`src/rtl/tile_map_scheduler_pkg.sv`:
```
// ---------------------------------------------------------------------------
// tile_map_scheduler_pkg
//   Screen geometry and FSM state encoding shared by the tile map scheduler,
//   its grid counter, the tile drawer and the pixel path.
//
//   SCR_TX / SCR_TY : visible tiles per row / visible tile rows
//   TILE_PX         : tile edge in pixels (power of 2)
//   MAP_TX          : map width in tiles (power of 2, columns wrap modulo it)
//   ST_*            : 3-bit scheduler state codes
// ---------------------------------------------------------------------------
package tile_map_scheduler_pkg;

    localparam int SCR_TX  = 20;
    localparam int SCR_TY  = 15;
    localparam int TILE_PX = 8;
    localparam int MAP_TX  = 64;

    localparam int TILE_SH = $clog2(TILE_PX);
    localparam int MAP_CW  = $clog2(MAP_TX);
    localparam int COL_W   = $clog2(SCR_TX);
    localparam int ROW_W   = $clog2(SCR_TY);

    localparam logic [2:0] ST_IDLE    = 3'd0;
    localparam logic [2:0] ST_FETCH   = 3'd1;
    localparam logic [2:0] ST_MEMWAIT = 3'd2;
    localparam logic [2:0] ST_LATCH   = 3'd3;
    localparam logic [2:0] ST_ISSUE   = 3'd4;
    localparam logic [2:0] ST_BUSY    = 3'd5;
    localparam logic [2:0] ST_NEXT    = 3'd6;
    localparam logic [2:0] ST_DONE    = 3'd7;

endpackage

```
`src/rtl/tile_map_scheduler_grid_counter.sv`:
```
// ---------------------------------------------------------------------------
// tile_grid_counter
//   Column/row walker over the visible tile grid, raster order.
//
//   clock  in   system clock
//   resetn in   asynchronous active-low reset
//   clr    in   restart at row 0 / col 0
//   inc    in   advance one tile (col wraps into the next row)
//   col    out  current visible column (0..SCR_TX-1)
//   row    out  current visible row    (0..SCR_TY-1)
//   last   out  current tile is the final tile of the frame
// ---------------------------------------------------------------------------
module tile_grid_counter
    import tile_map_scheduler_pkg::*;
(
    input  logic             clock,
    input  logic             resetn,
    input  logic             clr,
    input  logic             inc,
    output logic [COL_W-1:0] col,
    output logic [ROW_W-1:0] row,
    output logic             last
);

    logic [COL_W-1:0] col_reg;
    logic [ROW_W-1:0] row_reg;
    logic             col_end;
    logic             row_end;

    assign col_end = (col_reg == COL_W'(SCR_TX - 1));
    assign row_end = (row_reg == ROW_W'(SCR_TY - 1));

    always_ff @(posedge clock or negedge resetn) begin
        if (!resetn) begin
            col_reg <= '0;
            row_reg <= '0;
        end else if (clr) begin
            col_reg <= '0;
            row_reg <= '0;
        end else if (inc) begin
            if (col_end) begin
                col_reg <= '0;
                // Row wraps too so an increment past the final tile is harmless.
                row_reg <= row_end ? '0 : row_reg + 1'b1;
            end else begin
                col_reg <= col_reg + 1'b1;
            end
        end
    end

    assign col  = col_reg;
    assign row  = row_reg;
    assign last = col_end && row_end;

endmodule

```
`src/rtl/tile_map_scheduler.sv`:
```
// ---------------------------------------------------------------------------
// tile_map_scheduler
//   Per-frame sequencer for the 8x8 tile drawer. Walks the visible grid,
//   reads each tile index from a synchronous map RAM (coarse horizontal
//   scroll applied to the column), presents origin + index to the drawer
//   with a one-cycle draw pulse and waits for drawDone before moving on.
//
//   clock       in   system clock
//   resetn      in   asynchronous active-low reset
//   frame_start in   one-cycle frame request, only honoured while idle
//   scroll_col  in   first visible map column, sampled with frame_start
//   map_addr    out  map RAM read address (1-cycle read latency)
//   map_q       in   map RAM read data
//   draw        out  one-cycle pulse to the tile drawer
//   drawDone    in   drawer idle/finished
//   tile_x      out  pixel x origin of current tile
//   tile_y      out  pixel y origin of current tile
//   tile_id     out  bitmap index of current tile
//   busy        out  frame in progress
//   frameDone   out  one-cycle pulse after the last tile
// ---------------------------------------------------------------------------
module tile_map_scheduler
    import tile_map_scheduler_pkg::*;
#(
    parameter int MAP_AW     = 10,
    parameter int ID_W       = 4,
    parameter int SKIP_EMPTY = 1
) (
    input  logic              clock,
    input  logic              resetn,
    input  logic              frame_start,
    input  logic [MAP_CW-1:0] scroll_col,
    output logic [MAP_AW-1:0] map_addr,
    input  logic [ID_W-1:0]   map_q,
    output logic              draw,
    input  logic              drawDone,
    output logic [7:0]        tile_x,
    output logic [6:0]        tile_y,
    output logic [ID_W-1:0]   tile_id,
    output logic              busy,
    output logic              frameDone
);

    logic [2:0]        state_reg;
    logic [2:0]        state_next;
    logic [MAP_CW-1:0] scroll_reg;
    logic [MAP_AW-1:0] map_addr_reg;
    logic [7:0]        tile_x_reg;
    logic [6:0]        tile_y_reg;
    logic [ID_W-1:0]   tile_id_reg;

    logic [COL_W-1:0]  col;
    logic [ROW_W-1:0]  row;
    logic              grid_last;
    logic              grid_clr;
    logic              grid_inc;

    logic [MAP_CW-1:0] map_col;
    logic [MAP_AW-1:0] fetch_addr;
    logic              tile_empty;

    assign grid_clr = (state_reg == ST_IDLE) && frame_start;
    assign grid_inc = (state_reg == ST_NEXT);

    tile_grid_counter u_grid (
        .clock  (clock),
        .resetn (resetn),
        .clr    (grid_clr),
        .inc    (grid_inc),
        .col    (col),
        .row    (row),
        .last   (grid_last)
    );

    // Column sum is held to MAP_CW bits so the scroll wraps around the map.
    // MAP_TX is a power of 2, so row*MAP_TX + column is a plain concatenation.
    assign map_col    = MAP_CW'(col) + scroll_reg;
    assign fetch_addr = MAP_AW'({row, map_col});
    assign tile_empty = (SKIP_EMPTY != 0) && (map_q == '0);

    always_comb begin
        state_next = state_reg;
        case (state_reg)
            ST_IDLE:    if (frame_start) state_next = ST_FETCH;
            ST_FETCH:   state_next = ST_MEMWAIT;
            ST_MEMWAIT: state_next = ST_LATCH;
            ST_LATCH:   state_next = tile_empty ? ST_NEXT : ST_ISSUE;
            // drawDone is ignored in ISSUE: the drawer only drops it the cycle after draw.
            ST_ISSUE:   state_next = ST_BUSY;
            ST_BUSY:    if (drawDone) state_next = ST_NEXT;
            ST_NEXT:    state_next = grid_last ? ST_DONE : ST_FETCH;
            ST_DONE:    state_next = ST_IDLE;
            default:    state_next = ST_IDLE;
        endcase
    end

    always_ff @(posedge clock or negedge resetn) begin
        if (!resetn) begin
            state_reg    <= ST_IDLE;
            scroll_reg   <= '0;
            map_addr_reg <= '0;
            tile_x_reg   <= '0;
            tile_y_reg   <= '0;
            tile_id_reg  <= '0;
        end else begin
            state_reg <= state_next;
            if (grid_clr) begin
                scroll_reg <= scroll_col;
            end
            if (state_reg == ST_FETCH) begin
                map_addr_reg <= fetch_addr;
            end
            // Origin and index only move here, so they stay put for the whole draw.
            if (state_reg == ST_LATCH) begin
                tile_id_reg <= map_q;
                tile_x_reg  <= 8'({col, {TILE_SH{1'b0}}});
                tile_y_reg  <= 7'({row, {TILE_SH{1'b0}}});
            end
        end
    end

    // Strobes decode straight from the registered state, so they clear the
    // instant resetn falls.
    assign draw      = (state_reg == ST_ISSUE);
    assign frameDone = (state_reg == ST_DONE);
    assign busy      = (state_reg != ST_IDLE) && (state_reg != ST_DONE);
    assign map_addr  = map_addr_reg;
    assign tile_x    = tile_x_reg;
    assign tile_y    = tile_y_reg;
    assign tile_id   = tile_id_reg;

endmodule

```
`config.mk`:
```
export PLATFORM = asap7
export DESIGN_NAME = tile_map_scheduler
export DESIGN_NICKNAME = d
export VERILOG_FILES = /design/src/rtl/tile_map_scheduler_pkg.sv /design/src/rtl/tile_map_scheduler_grid_counter.sv /design/src/rtl/tile_map_scheduler.sv
export SDC_FILE = /design/constraint.sdc
export NUM_CORES = 1
export LEC_CHECK = 0
export BUFFER_PORTS_ARGS = -buffer_cell BUFx4_ASAP7_75t_R
export CAP_MARGIN = 30
export CELL_PAD_IN_SITES_DETAIL_PLACEMENT = 1
export CELL_PAD_IN_SITES_GLOBAL_PLACEMENT = 1
export CORE_ASPECT_RATIO = 1.5
export CORE_MARGIN = 2.5
export CORE_UTILIZATION = 45
export CORNER = TC
export DETAILED_ROUTE_END_ITERATION = 12
export GPL_TIMING_DRIVEN = 0
export PLACE_DENSITY = 0.78
export SKIP_CTS_REPAIR_TIMING = 1
export SKIP_LAST_GASP = 1
export SLEW_MARGIN = 15
export SYNTH_ARGS = -nofsm -noshare
export SYNTH_HDL_FRONTEND = slang
export SYNTH_SLANG_ARGS = --single-unit
```
`constraint.sdc`:
```
# times in ps, capacitances in fF
create_clock -name clock -period 332 [get_ports clock]
set_input_delay 66.4 -clock clock [delete_from_list [all_inputs] [get_ports clock]]
set_output_delay 66.4 -clock clock [all_outputs]
set_load 5 [all_outputs]
```
## Word level (Yosys, flattened, before mapping)

Index checks and enable logic that the tools add are counted.
W data, S select, Z words.

- Output and inout port bits: 32
- Bits in registers: 41

- Reduce and logical (&&, ||, !) cells: 10
- Equality and inequality tests: 12
- Multiplexer cells: 12
- Add/subtract/negate cells: 3

Operators with widths:

| operator | count |
|---|---|
| $pmux W3 S8 | 1 |
| $mux W4 | 4 |
| $mux W5 | 3 |
| $eq A3 B3 Y1 const B | 4 |
| $mux W3 | 3 |
| $add A5 B6 Y6 | 1 |
| $eq A3 B2 Y1 const B | 2 |
| $add A5 B1 Y5 const B | 1 |
| $eq A5 B5 Y1 const B | 1 |
| $add A4 B1 Y4 const B | 1 |
| $eq A4 B4 Y1 const B | 1 |
| $logic_not A4 Y1 | 1 |
| $ne A2 B2 Y1 const B | 2 |
| $reduce_and A2 Y1 | 2 |
| $reduce_bool A2 Y1 | 2 |
| $eq A3 B1 Y1 const B | 1 |
| $logic_and A1 B1 Y1 | 3 |
| $logic_not A3 Y1 | 1 |
| $ne A3 B3 Y1 const B | 1 |
| $reduce_bool A3 Y1 | 1 |
| $mux W2 | 1 |

## Logic depth before layout (Yosys ltp)

Gate-level depths: netlist of the first run.

- Depth after elaboration: 5
- Depth in mapped cells: 7
- Gate-level depth less buffers: 6

## Modules after synthesis

A second synthesis of the first run with hierarchy kept.

- Cells, all modules: 245
- Area, all modules: 33.272 um2

Modules (own cells, without submodules):

| module | instances | cells an instance | area an instance (um2) |
|---|---|---|---|
| tile_map_scheduler | 1 | 185 | 25.063 |
| tile_grid_counter | 1 | 60 | 8.209 |

## Worst setup path after synthesis of the first run

No wires, ideal clock.

- Path type: flip-flop to flip-flop
- Start point: register u_grid.col_reg[0], in the netlist u_grid.col[0]
- End point: register map_addr_reg[4], in the netlist map_addr[4]
- Path buffers: 1
- Slack: 74.7 ps
- Clock period less this slack: 257.3 ps
- Data required time: 313.1 ps
- Cell stages (with the launch flop): 8
- Arrival: 238.5 ps
- Setup time: 18.9 ps
- Path through: DFFASRHQNx1 -> BUFx3 -> NOR2x1 -> FAx1 -> MAJx2 -> MAJx2 -> XNOR2x2 -> OA21x2

- Longest elaborated chain between the ends: 1

Ends and longest elaborated chain:

| item | line | text |
|---|---|---|
| start, declared | tile_map_scheduler_grid_counter.sv:25 | `logic [COL_W-1:0] col_reg;` |
| start signal, assigned | tile_map_scheduler_grid_counter.sv:46 | `col_reg <= col_reg + 1'b1;` |
| $add A5 B6 Y6 | tile_map_scheduler.sv:77 | `assign map_col = MAP_CW'(col) + scroll_reg;` |
| end signal, assigned | tile_map_scheduler.sv:111 | `map_addr_reg <= fetch_addr;` |
| end, declared | tile_map_scheduler.sv:47 | `logic [MAP_AW-1:0] map_addr_reg;` |

Every way passes these cells.
A chain may end at the register's enable or synchronous reset.

## Worst setup path in the final report of the first run

- Start point: register state_reg[1]
- End point: output busy

- Longest elaborated chain between the ends: 2
- Elaborated cells on any way between the ends: 3
- Classes of those cells: 1 x eq/ne; 2 x reduce/logical

Ends and longest elaborated chain:

| item | line | text |
|---|---|---|
| start, declared | tile_map_scheduler.sv:44 | `logic [2:0] state_reg;` |
| start signal, assigned | tile_map_scheduler.sv:106 | `state_reg <= state_next;` |
| $ne A3 B3 Y1 / $reduce_bool A3 Y1 (equally long branches) | tile_map_scheduler.sv:126 | `assign busy = (state_reg != ST_IDLE) && (state_reg != ST_DONE);` |
| $logic_and A1 B1 Y1 (*) | tile_map_scheduler.sv:126 |  |
| end, declared | tile_map_scheduler.sv:40 | `output logic busy,` |

Mark *: on every way between the ends. The rest lies on a longest branch, timed or not.

==> results of run 1 <==
[logic make-up after synthesis]
| kind of cell | synth area share |
|---|---|
| AOI/OAI and AO/OA | 0.176 |
| DFF | 0.461 |
| adders and majority gates | 0.0177 |
| and+or+nand+nor | 0.183 |
| buffers and inverters | 0.116 |
| xor gates and xnor gates | 0.0428 |
| other | 0.00260 |
[how the worst max path moves through the flow]
stage | to | cells after the start
final | busy | 5
after global routing | busy | 5
after global placement | map_addr[4]$_DFFE_PN0P_ | 7
after CTS | busy | 5
after floorplan | map_addr[4]$_DFFE_PN0P_ | 7
after detailed placement | map_addr[4]$_DFFE_PN0P_ | 7
[cells in the mapped netlist (2+ instances only)]
cell type,instances
AND2x2,14
AND3x1,9
AO21x1,18
AOI21x1,3
BUFx2,13
BUFx3,5
BUFx6f,5
DFFASRHQNx1,41
INVx1,33
INVx2,2
INVx3,2
MAJx2,3
NAND2x1,19
NOR2x1,5
OA211x2,4
OA21x2,25
OAI21x1,7
OR3x1,8
OR4x1,7
OR5x1,2
XNOR2x2,7
XOR2x2,2
[metal layers]
layer  GRT usage  wire length (um)
M5        0.0177                32
M6             0                 0
M2        0.0858               242
M4        0.0215                60
M7             0                 0
M3        0.0949               350
[critical path: cells and delay by family, from the launching register on]
kind,cells,cell delay (ps)
and+or+nand+nor,1,32
DFF,1,66
buffers and inverters,3,83
AOI/OAI and AO/OA,1,10
[power groups by stage]
stage / registers [mW] / logic [mW] / clock network [mW]
floorplan: 0.263 / 0.407 / 0
global placement: 0.266 / 0.526 / 0
detailed placement: 0.267 / 0.530 / 0
CTS: 0.262 / 0.532 / 0.0916
global route: 0.265 / 0.551 / 0.0964
finish: 0.261 / 0.524 / 0.0908
[cell type report]
class	instances	area share
tap	76	0.0519
inverter	38	0.0423
buffer	23	0.0495
sequential	41	0.364
clock buffer	8	0.0198
timing repair buffer	39	0.0932
tie	47	0.0481
multi-input combinational	139	0.331
[stage by stage]
stage	hold slack (ps)	worst slack [ps]	cells	power, mW	utilization
after detailed placement	70.6	63.1	403	0.797	0.581
after floorplan	45.2	74.7	288	0.670	-
final	18.9	18.9	411	0.876	0.593
after global placement	70.2	66.2	403	0.792	0.581
after CTS	21.6	15.5	411	0.885	0.593
after global routing	14.4	4.48	411	0.912	0.593
==> metrics.txt, run 1 <==
run status complete, no violations; Critical Setup Path Class register to primary output; total net switching power 0.353 mW; final hold violation count 0; combined area of the multi-input logic cells 14.2 um^2; Filler cells 539; number of remaining DRC errors 0; Register-to-Register Path Depth 7; Peak supply drop 5.60 mV; Critical Path Source Type register; Worst-Skew Late Latency 55 ps; clock slew at the register clock pins of the worst setup and hold paths 39 ps; global placement routability congestion 0.523; Critical-path top delay cell DFFASRHQNx1; Yosys top cell by area DFFASRHQNx1; Synth Register Bits 41; portion of total power attributed to combinational logic 0.598; end of the worst register-to-register path map_addr[4]$_DFFE_PN0P_; number of top-level pins 46; die span in x 12.1 um; most frequent cells in the layout DFFASRHQNx1, TIEHIx1, BUFx4, INVx1, OA21x2; start of the worst register-to-register path u_grid.col[0]$_DFFE_PN0P_; wire length of the first global-routing pass 1.11 mm; standby leakage power 32.0 nW; total wirelength of the detailed-routed design 685 um; cell types occupying the most area after synthesis DFFASRHQNx1, OA21x2, NAND2x1; row count 38; chip height 15.6 um; Cell variety after synth 31; clock network fraction of total power 0.104; post-route cell area 42.7 um^2; number of routed nets with antenna violations 0; length of the first detailed-routing pass in iterations 3; root buffer cell BUFx2; Port Buf Inserts 39; critical path cell sequence BUFx2 -> OR3x1 -> INVx1 -> AOI21x1 -> BUFx4; pin slew with the least headroom to its limit 101 ps; dominant synthesized flop cell DFFASRHQNx1; number of failing setup endpoints in the final timing report 0; average footprint of a synthesized cell 0.139 um^2; number of buffers created by CTS 5; crit-path max FO 10; Largest register FFs 10; vias in the first global route 2254; clock tree from TritonCTS done; maximum clock rate 3.19 GHz; maximum capacitance violations 0; Antenna Cells 0; clock period minus worst slack 313 ps; FF+latch area 15.5 um^2; post-synthesis sequential area ratio 0.461; CP endpoint kind primary output; H-tree levels 2; global-route congestion overflow total 0; detailed-route vias per instance 5.58; fin. max-slew vios 0; cell area after synthesis 33.7 um^2; DRC marker count from the first detailed-route iteration 55; share of the clock period used by the worst path after layout 0.943; power per standard cell area 20500 nW/um^2; buffer levels on the longest clock path 2; Setup Total Neg Slack 0 ps; total cell area at the placement stage 41.9 um^2; estimated wirelength of the detail-placed design 545 um; vias post-DR 2292; warnings from Yosys 1; Die Footprint 188 um^2; setup repair after global routing missed its margin false; number of clock sinks 41; WL per Instance 1.67 um; switching share of total power 0.403; required time at the worst-slack endpoint 266 ps; fraction of synthesis flops using an asynchronous set or reset pin 1.00; effective utilization at floorplan 0.468; Data arrival, critical path 247 ps; Slew headroom 0.684; setup slack of the worst register-to-register path 59 ps; crit-path max cell delay 66 ps; Cells after Synth 243; Internal Dissipation 0.523 mW; fraction of final layout cells with drive strength greater than 1 0.400; worst-case clock skew 5.19 ps; share of the synthesized area in the top cell type 0.461; maximum number of pins on one net before global-route repair 42; Placeable Area 72.0 um^2; Overall Global Routing Usage 0.0452; crit path launch state_reg[1]$_DFFE_PN0P_; relative contribution of sequential cells to total power 0.298; relative area change from synthesis to final layout 26.7%; Final #Nets 349; path class of the lowest-slack min-delay path input pin to asynchronous set/reset pin
Power figures use the tool's default switching activity.
==> run 2, diff against run 1 <==
--- a/config.mk
+++ b/config.mk
@@ -5,17 +5,16 @@
 export SDC_FILE = /design/constraint.sdc
 export NUM_CORES = 1
 export LEC_CHECK = 0
-export BUFFER_PORTS_ARGS = -buffer_cell BUFx4_ASAP7_75t_R
 export CAP_MARGIN = 30
 export CELL_PAD_IN_SITES_DETAIL_PLACEMENT = 1
 export CELL_PAD_IN_SITES_GLOBAL_PLACEMENT = 1
 export CORE_ASPECT_RATIO = 1.5
-export CORE_MARGIN = 2.5
-export CORE_UTILIZATION = 45
+export CORE_UTILIZATION = 50
 export CORNER = TC
 export DETAILED_ROUTE_END_ITERATION = 12
+export DONT_BUFFER_PORTS = 1
 export GPL_TIMING_DRIVEN = 0
-export PLACE_DENSITY = 0.78
+export PLACE_DENSITY = 0.77
 export SKIP_CTS_REPAIR_TIMING = 1
 export SKIP_LAST_GASP = 1
 export SLEW_MARGIN = 15
==> run 2 against run 1 <==
  * Clock-buffer cell count down 2
  * Power down 11%
  * Sequential power about the same
  * Clock skew down 0.70 ps
  * Worst hold slack worse by 11 ps
  * Wire length down 8.9%
  * Cell area down 9.9%
  * Fmax up 2.0%
  * Worst setup slack better by 6.3 ps
  * Core utilization up 0.33 points
  * Sequential cell count unchanged
  * First-iteration DRC count down 44%
==> metrics.txt, run 2 (same netlist as run 1, synthesis figures left out) <==
total wirelength of the detailed-routed design 624 um; run status complete, no violations; standby leakage power 26.9 nW; relative area change from synthesis to final layout 14.2%; CP endpoint kind primary output; Worst-Skew Late Latency 53 ps; final hold violation count 0; start point of the worst min-delay path scroll_col[3]; number of remaining DRC errors 0; start of the worst register-to-register path u_grid.col[0]$_DFFE_PN0P_; share of the clock period used by the worst path after layout 0.924; maximum number of pins on one net before global-route repair 42; number of buffers created by CTS 5; final cell count without fillers 368; Setup Total Neg Slack 0 ps; Layout Utilization 0.596; Antenna Cells 0; fraction of final layout cells with drive strength greater than 1 0.324; global placement routability congestion 0.524; length of the first detailed-routing pass in iterations 3; number of failing setup endpoints in the final timing report 0; combined area of the multi-input logic cells 14.2 um^2; buffer levels on the longest clock path 2; Final #Nets 311; path class of the lowest-slack min-delay path input pin to register; maximum capacitance violations 0; Slew headroom 0.432; maximum clock rate 3.26 GHz; pin slew with the least headroom to its limit 182 ps; power per standard cell area 20300 nW/um^2; Critical Setup Path Class register to primary output; end of the worst hold path scroll_reg[3]$_DFFE_PN0P_; detailed-route vias per instance 6.05; crit-path max FO 10; die span in x 8.70 um; vias in the first global route 2157; fin. max-slew vios 0; clock period minus worst slack 307 ps; FF+latch area 15.5 um^2; total M4 wirelength after detailed routing 48 um; row count 36; setup slack of the worst register-to-register path 60 ps; number of clock sinks 41; length of routed M3 wiring 332 um; Register-to-Register Path Depth 7; end of the worst register-to-register path map_addr[4]$_DFFE_PN0P_; setup repair after global routing missed its margin false; worst-case clock skew 4.49 ps; Overall Global Routing Usage 0.0752; required time at the worst-slack endpoint 266 ps; chip height 12.1 um; wire length on M2 212 um; Die Footprint 105 um^2; DRC marker count from the first detailed-route iteration 31; WL per Instance 1.70 um; Largest register FFs 10; vias post-DR 2227; global-route congestion overflow total 0; H-tree levels 2; clock tree from TritonCTS done; number of routed nets with antenna violations 0; most frequent cells in the layout DFFASRHQNx1, TIEHIx1, INVx1, OA21x2; estimated wirelength of the detail-placed design 472 um; Filler cells 499; Critical Path Source Type register; Peak supply drop 3.63 mV; Data arrival, critical path 240 ps; wire length of the first global-routing pass 1.02 mm; Hold Path Stages 1; Port Buf Inserts 0; number of top-level pins 46; worst slack at placement 64.9 ps; final worst slack 25.2 ps; effective utilization at floorplan 0.522; clock slew at the register clock pins of the worst setup and hold paths 39 ps; root buffer cell BUFx2; Placeable Area 64.6 um^2; Placed Cells incl. Taps 360
[run 2: cell types whose count changed in the layout (fill, tap and decap cells not counted)]
cell,before,now
INVx3,2,3
BUFx4,39,0
INVx1,33,32
BUFx10,2,1
INVx2,2,3
[run 2: layer usage]
metal | up-vias | GRT usage | share of wire
M2 | 1254 | 0.149 | 0.34
M1 | 832 | - | -
M6 | 0 | 0 | 0
M3 | 108 | 0.163 | 0.53
M7 | - | 0 | 0
M5 | 0 | 0.0305 | 0.050
M4 | 33 | 0.0223 | 0.077
[run 2: critical path: stages (launching register included)]
cell         delay [ps]
DFFASRHQNx1          67
BUFx2                37
OR3x1                35
INVx2                20
AOI21x1              27
[run 2: area by class of cell]
type	instances	area share
flip-flops and latches	41	0.404
multi-input cells	139	0.368
plain buffers	23	0.0549
well taps	72	0.0545
tie cells	47	0.0534
inverters	38	0.0473
clock buffers	6	0.0148
clock inverters	1	0.00189
repair buffers	1	0.00189
[run 2: how the worst max path moves through the flow]
stage | startpoint | to | slack (ps) | depth (start not counted)
finish | state_reg[1]$_DFFE_PN0P_ | busy | 25 | 4
global route | state_reg[1]$_DFFE_PN0P_ | busy | 13 | 4
CTS | state_reg[1]$_DFFE_PN0P_ | busy | 6 | 4
detailed placement | u_grid.col[0]$_DFFE_PN0P_ | map_addr[4]$_DFFE_PN0P_ | 65 | 7
global placement | u_grid.col[0]$_DFFE_PN0P_ | map_addr[4]$_DFFE_PN0P_ | 66 | 7
floorplan | u_grid.col[0]$_DFFE_PN0P_ | map_addr[4]$_DFFE_PN0P_ | 75 | 7
[run 2: stage by stage]
| step | hold WS [ps] | power [mW] | area [um^2] |
|---|---|---|---|
| 3_5_place_dp | 45.8 | 0.709 | 37.8 |
| 5_1_grt | 2.94 | 0.811 | 38.5 |
| 3_3_place_gp | 45.9 | 0.703 | 37.8 |
| 2_1_floorplan | 45.2 | 0.670 | 35.7 |
| 6_report | 7.51 | 0.781 | 38.5 |
| 4_1_cts | -19.0 | 0.784 | 38.4 |
[run 2: report_power, final]
part	total [mW]	leakage (nW)	switching, mW	internal (mW)
sequential	0.262	6.96	0.0311	0.231
combinational	0.444	19.2	0.263	0.180
clock	0.0757	0.725	0.0464	0.0293
total	0.781	26.9	0.341	0.440
==> run 3, diff against run 2 <==
--- a/config.mk
+++ b/config.mk
@@ -15,6 +15,7 @@
 export DONT_BUFFER_PORTS = 1
 export GPL_TIMING_DRIVEN = 0
 export PLACE_DENSITY = 0.77
+export REMOVE_ABC_BUFFERS = 1
 export SKIP_CTS_REPAIR_TIMING = 1
 export SKIP_LAST_GASP = 1
 export SLEW_MARGIN = 15
==> run 3 against run 2 <==
  * Combinational power is 11% lower
  * Sequential cell count did not move
  * Wire length shrank 3.8%
  * Clock power grew 4.8%
  * Non-clock buffer count down 18
  * Critical path depth is 1 higher
  * Worst setup slack worse by 14 ps
  * Die area is the same
  * Core utilization decreased by 2.5 points
  * Power decreased by 3.3%
  * Cell area decreased by 4.2%
  * Largest cell class unchanged
==> metrics.txt, run 3 (same netlist as run 1, synthesis figures left out) <==
run status complete, no violations; crit-path max FO 17; Data arrival, critical path 359 ps; buffer levels on the longest clock path 2; CP endpoint kind register; power per standard cell area 20500 nW/um^2; number of routed nets with antenna violations 0; worst-case clock skew 5.11 ps; Hold Path Stages 1; final cell count without fillers 351; Antenna Cells 0; share of the clock period used by the worst path after layout 0.966; die span in x 8.70 um; number of buffers created by CTS 5; combined area of the multi-input logic cells 14.2 um^2; estimated wirelength of the detail-placed design 448 um; global-route congestion overflow total 0; number of failing setup endpoints in the final timing report 0; vias in the first global route 1990; end of the worst register-to-register path map_addr[5]$_DFFE_PN0P_; start of the worst register-to-register path state_reg[0]$_DFFE_PN0P_; pin slew with the least headroom to its limit 186 ps; wire length of the first global-routing pass 972 um; clock period minus worst slack 321 ps; root buffer cell BUFx2; Register-to-Register Path Depth 5; DRC marker count from the first detailed-route iteration 32; length of routed M3 wiring 318 um; number of remaining DRC errors 0; Peak supply drop 3.44 mV; required time at the worst-slack endpoint 370 ps; post-route cell area 36.9 um^2; chip height 12.1 um; clock slew at the register clock pins of the worst setup and hold paths 38 ps; relative area change from synthesis to final layout 9.47%; Worst-Skew Late Latency 55 ps; vias post-DR 2127; most frequent cells in the layout DFFASRHQNx1, TIEHIx1, INVx1, OA21x2, NAND2x1; fin. max-slew vios 0; Largest register FFs 10; Critical Path Source Type register; detailed-route vias per instance 6.06; row count 36; FF+latch area 15.5 um^2; Placeable Area 64.6 um^2; Final #Nets 293; total cell area at the placement stage 35.7 um^2; Port Buf Inserts 0; start point of the worst min-delay path scroll_col[0]; Slew headroom 0.419; number of clock sinks 41; Filler cells 466; final hold violation count 0; length of the first detailed-routing pass in iterations 2; effective utilization at floorplan 0.522; total M4 wirelength after detailed routing 46 um; standby leakage power 23.6 nW; end of the worst hold path scroll_reg[0]$_DFFE_PN0P_; Die Footprint 105 um^2; H-tree levels 2; number of top-level pins 46; total wirelength of the detailed-routed design 600 um; maximum number of pins on one net before global-route repair 42; Placed Cells incl. Taps 337; maximum clock rate 3.12 GHz; setup slack of the worst register-to-register path 11 ps; highest metal layer with signal wires M5; Critical Setup Path Class register to register; maximum capacitance violations 0; WL per Instance 1.71 um; Overall Global Routing Usage 0.0721; clock tree from TritonCTS done; fraction of final layout cells with drive strength greater than 1 0.283; global placement routability congestion 0.545; wire length on M2 203 um; path class of the lowest-slack min-delay path input pin to register
==> run 3: worst max path at each step <==
| stage | to | from | slack [ps] |
|---|---|---|---|
| 6_report | map_addr[5]$_DFFE_PN0P_ | state_reg[0]$_DFFE_PN0P_ | 11 |
| 3_5_place_dp | tile_id[2]$_DFFE_PN0P_ | state_reg[1]$_DFFE_PN0P_ | -3 |
| 2_1_floorplan | tile_id[0]$_DFFE_PN0P_ | state_reg[1]$_DFFE_PN0P_ | 31 |
| 4_1_cts | tile_id[1]$_DFFE_PN0P_ | state_reg[1]$_DFFE_PN0P_ | -5 |
| 5_1_grt | map_addr[5]$_DFFE_PN0P_ | state_reg[0]$_DFFE_PN0P_ | -0.3 |
| 3_3_place_gp | tile_id[3]$_DFFE_PN0P_ | state_reg[1]$_DFFE_PN0P_ | -0.06 |
==> run 3: metrics by stage <==
step | total power [mW] | hold slack (ps) | setup TNS, ps | utilization | setup slack [ps]
2_1_floorplan | 0.640 | 45.2 | 0 | - | 31.1
3_3_place_gp | 0.673 | 45.9 | -0.0607 | 0.552 | -0.0607
3_5_place_dp | 0.680 | 45.8 | -6.43 | 0.552 | -2.50
4_1_cts | 0.758 | -21.7 | -18.9 | 0.563 | -4.86
5_1_grt | 0.786 | 2.66 | -0.315 | 0.572 | -0.315
6_report | 0.755 | 7.47 | 0 | 0.572 | 11.2
==> run 3: report_power, final <==
part	total (mW)	internal, mW	leakage (nW)	switching (mW)
combinational	0.393	0.162	15.8	0.231
clock	0.0793	0.0305	0.801	0.0488
sequential	0.283	0.229	6.96	0.0538
total	0.755	0.422	23.6	0.334
==> run 3: area by class of cell <==
| cell class | instances | share of cell area |
|---|---|---|
| Multi-Input combinational cell | 139 | 0.384 |
| Sequential cell | 41 | 0.421 |
| Tap cell | 72 | 0.0569 |
| Inverter | 38 | 0.0490 |
| Timing Repair Buffer | 6 | 0.0138 |
| Clock inverter | 2 | 0.00395 |
| Tie cell | 47 | 0.0557 |
| Clock buffer | 6 | 0.0154 |
==> run 3: worst max-delay path, stage by stage, from the launching register on <==
cell	delay (ps)
DFFASRHQNx1	90
INVx3	25
AND3x1	70
OA211x2	74
NAND2x1	13
AND3x2	28
==> run 3: per-layer routing <==
layer	vias to the layer above	GRT usage
M7	-	0
M6	0	0
M5	0	0.0305
M4	32	0.0254
M3	101	0.152
M2	1197	0.143
M1	797	-
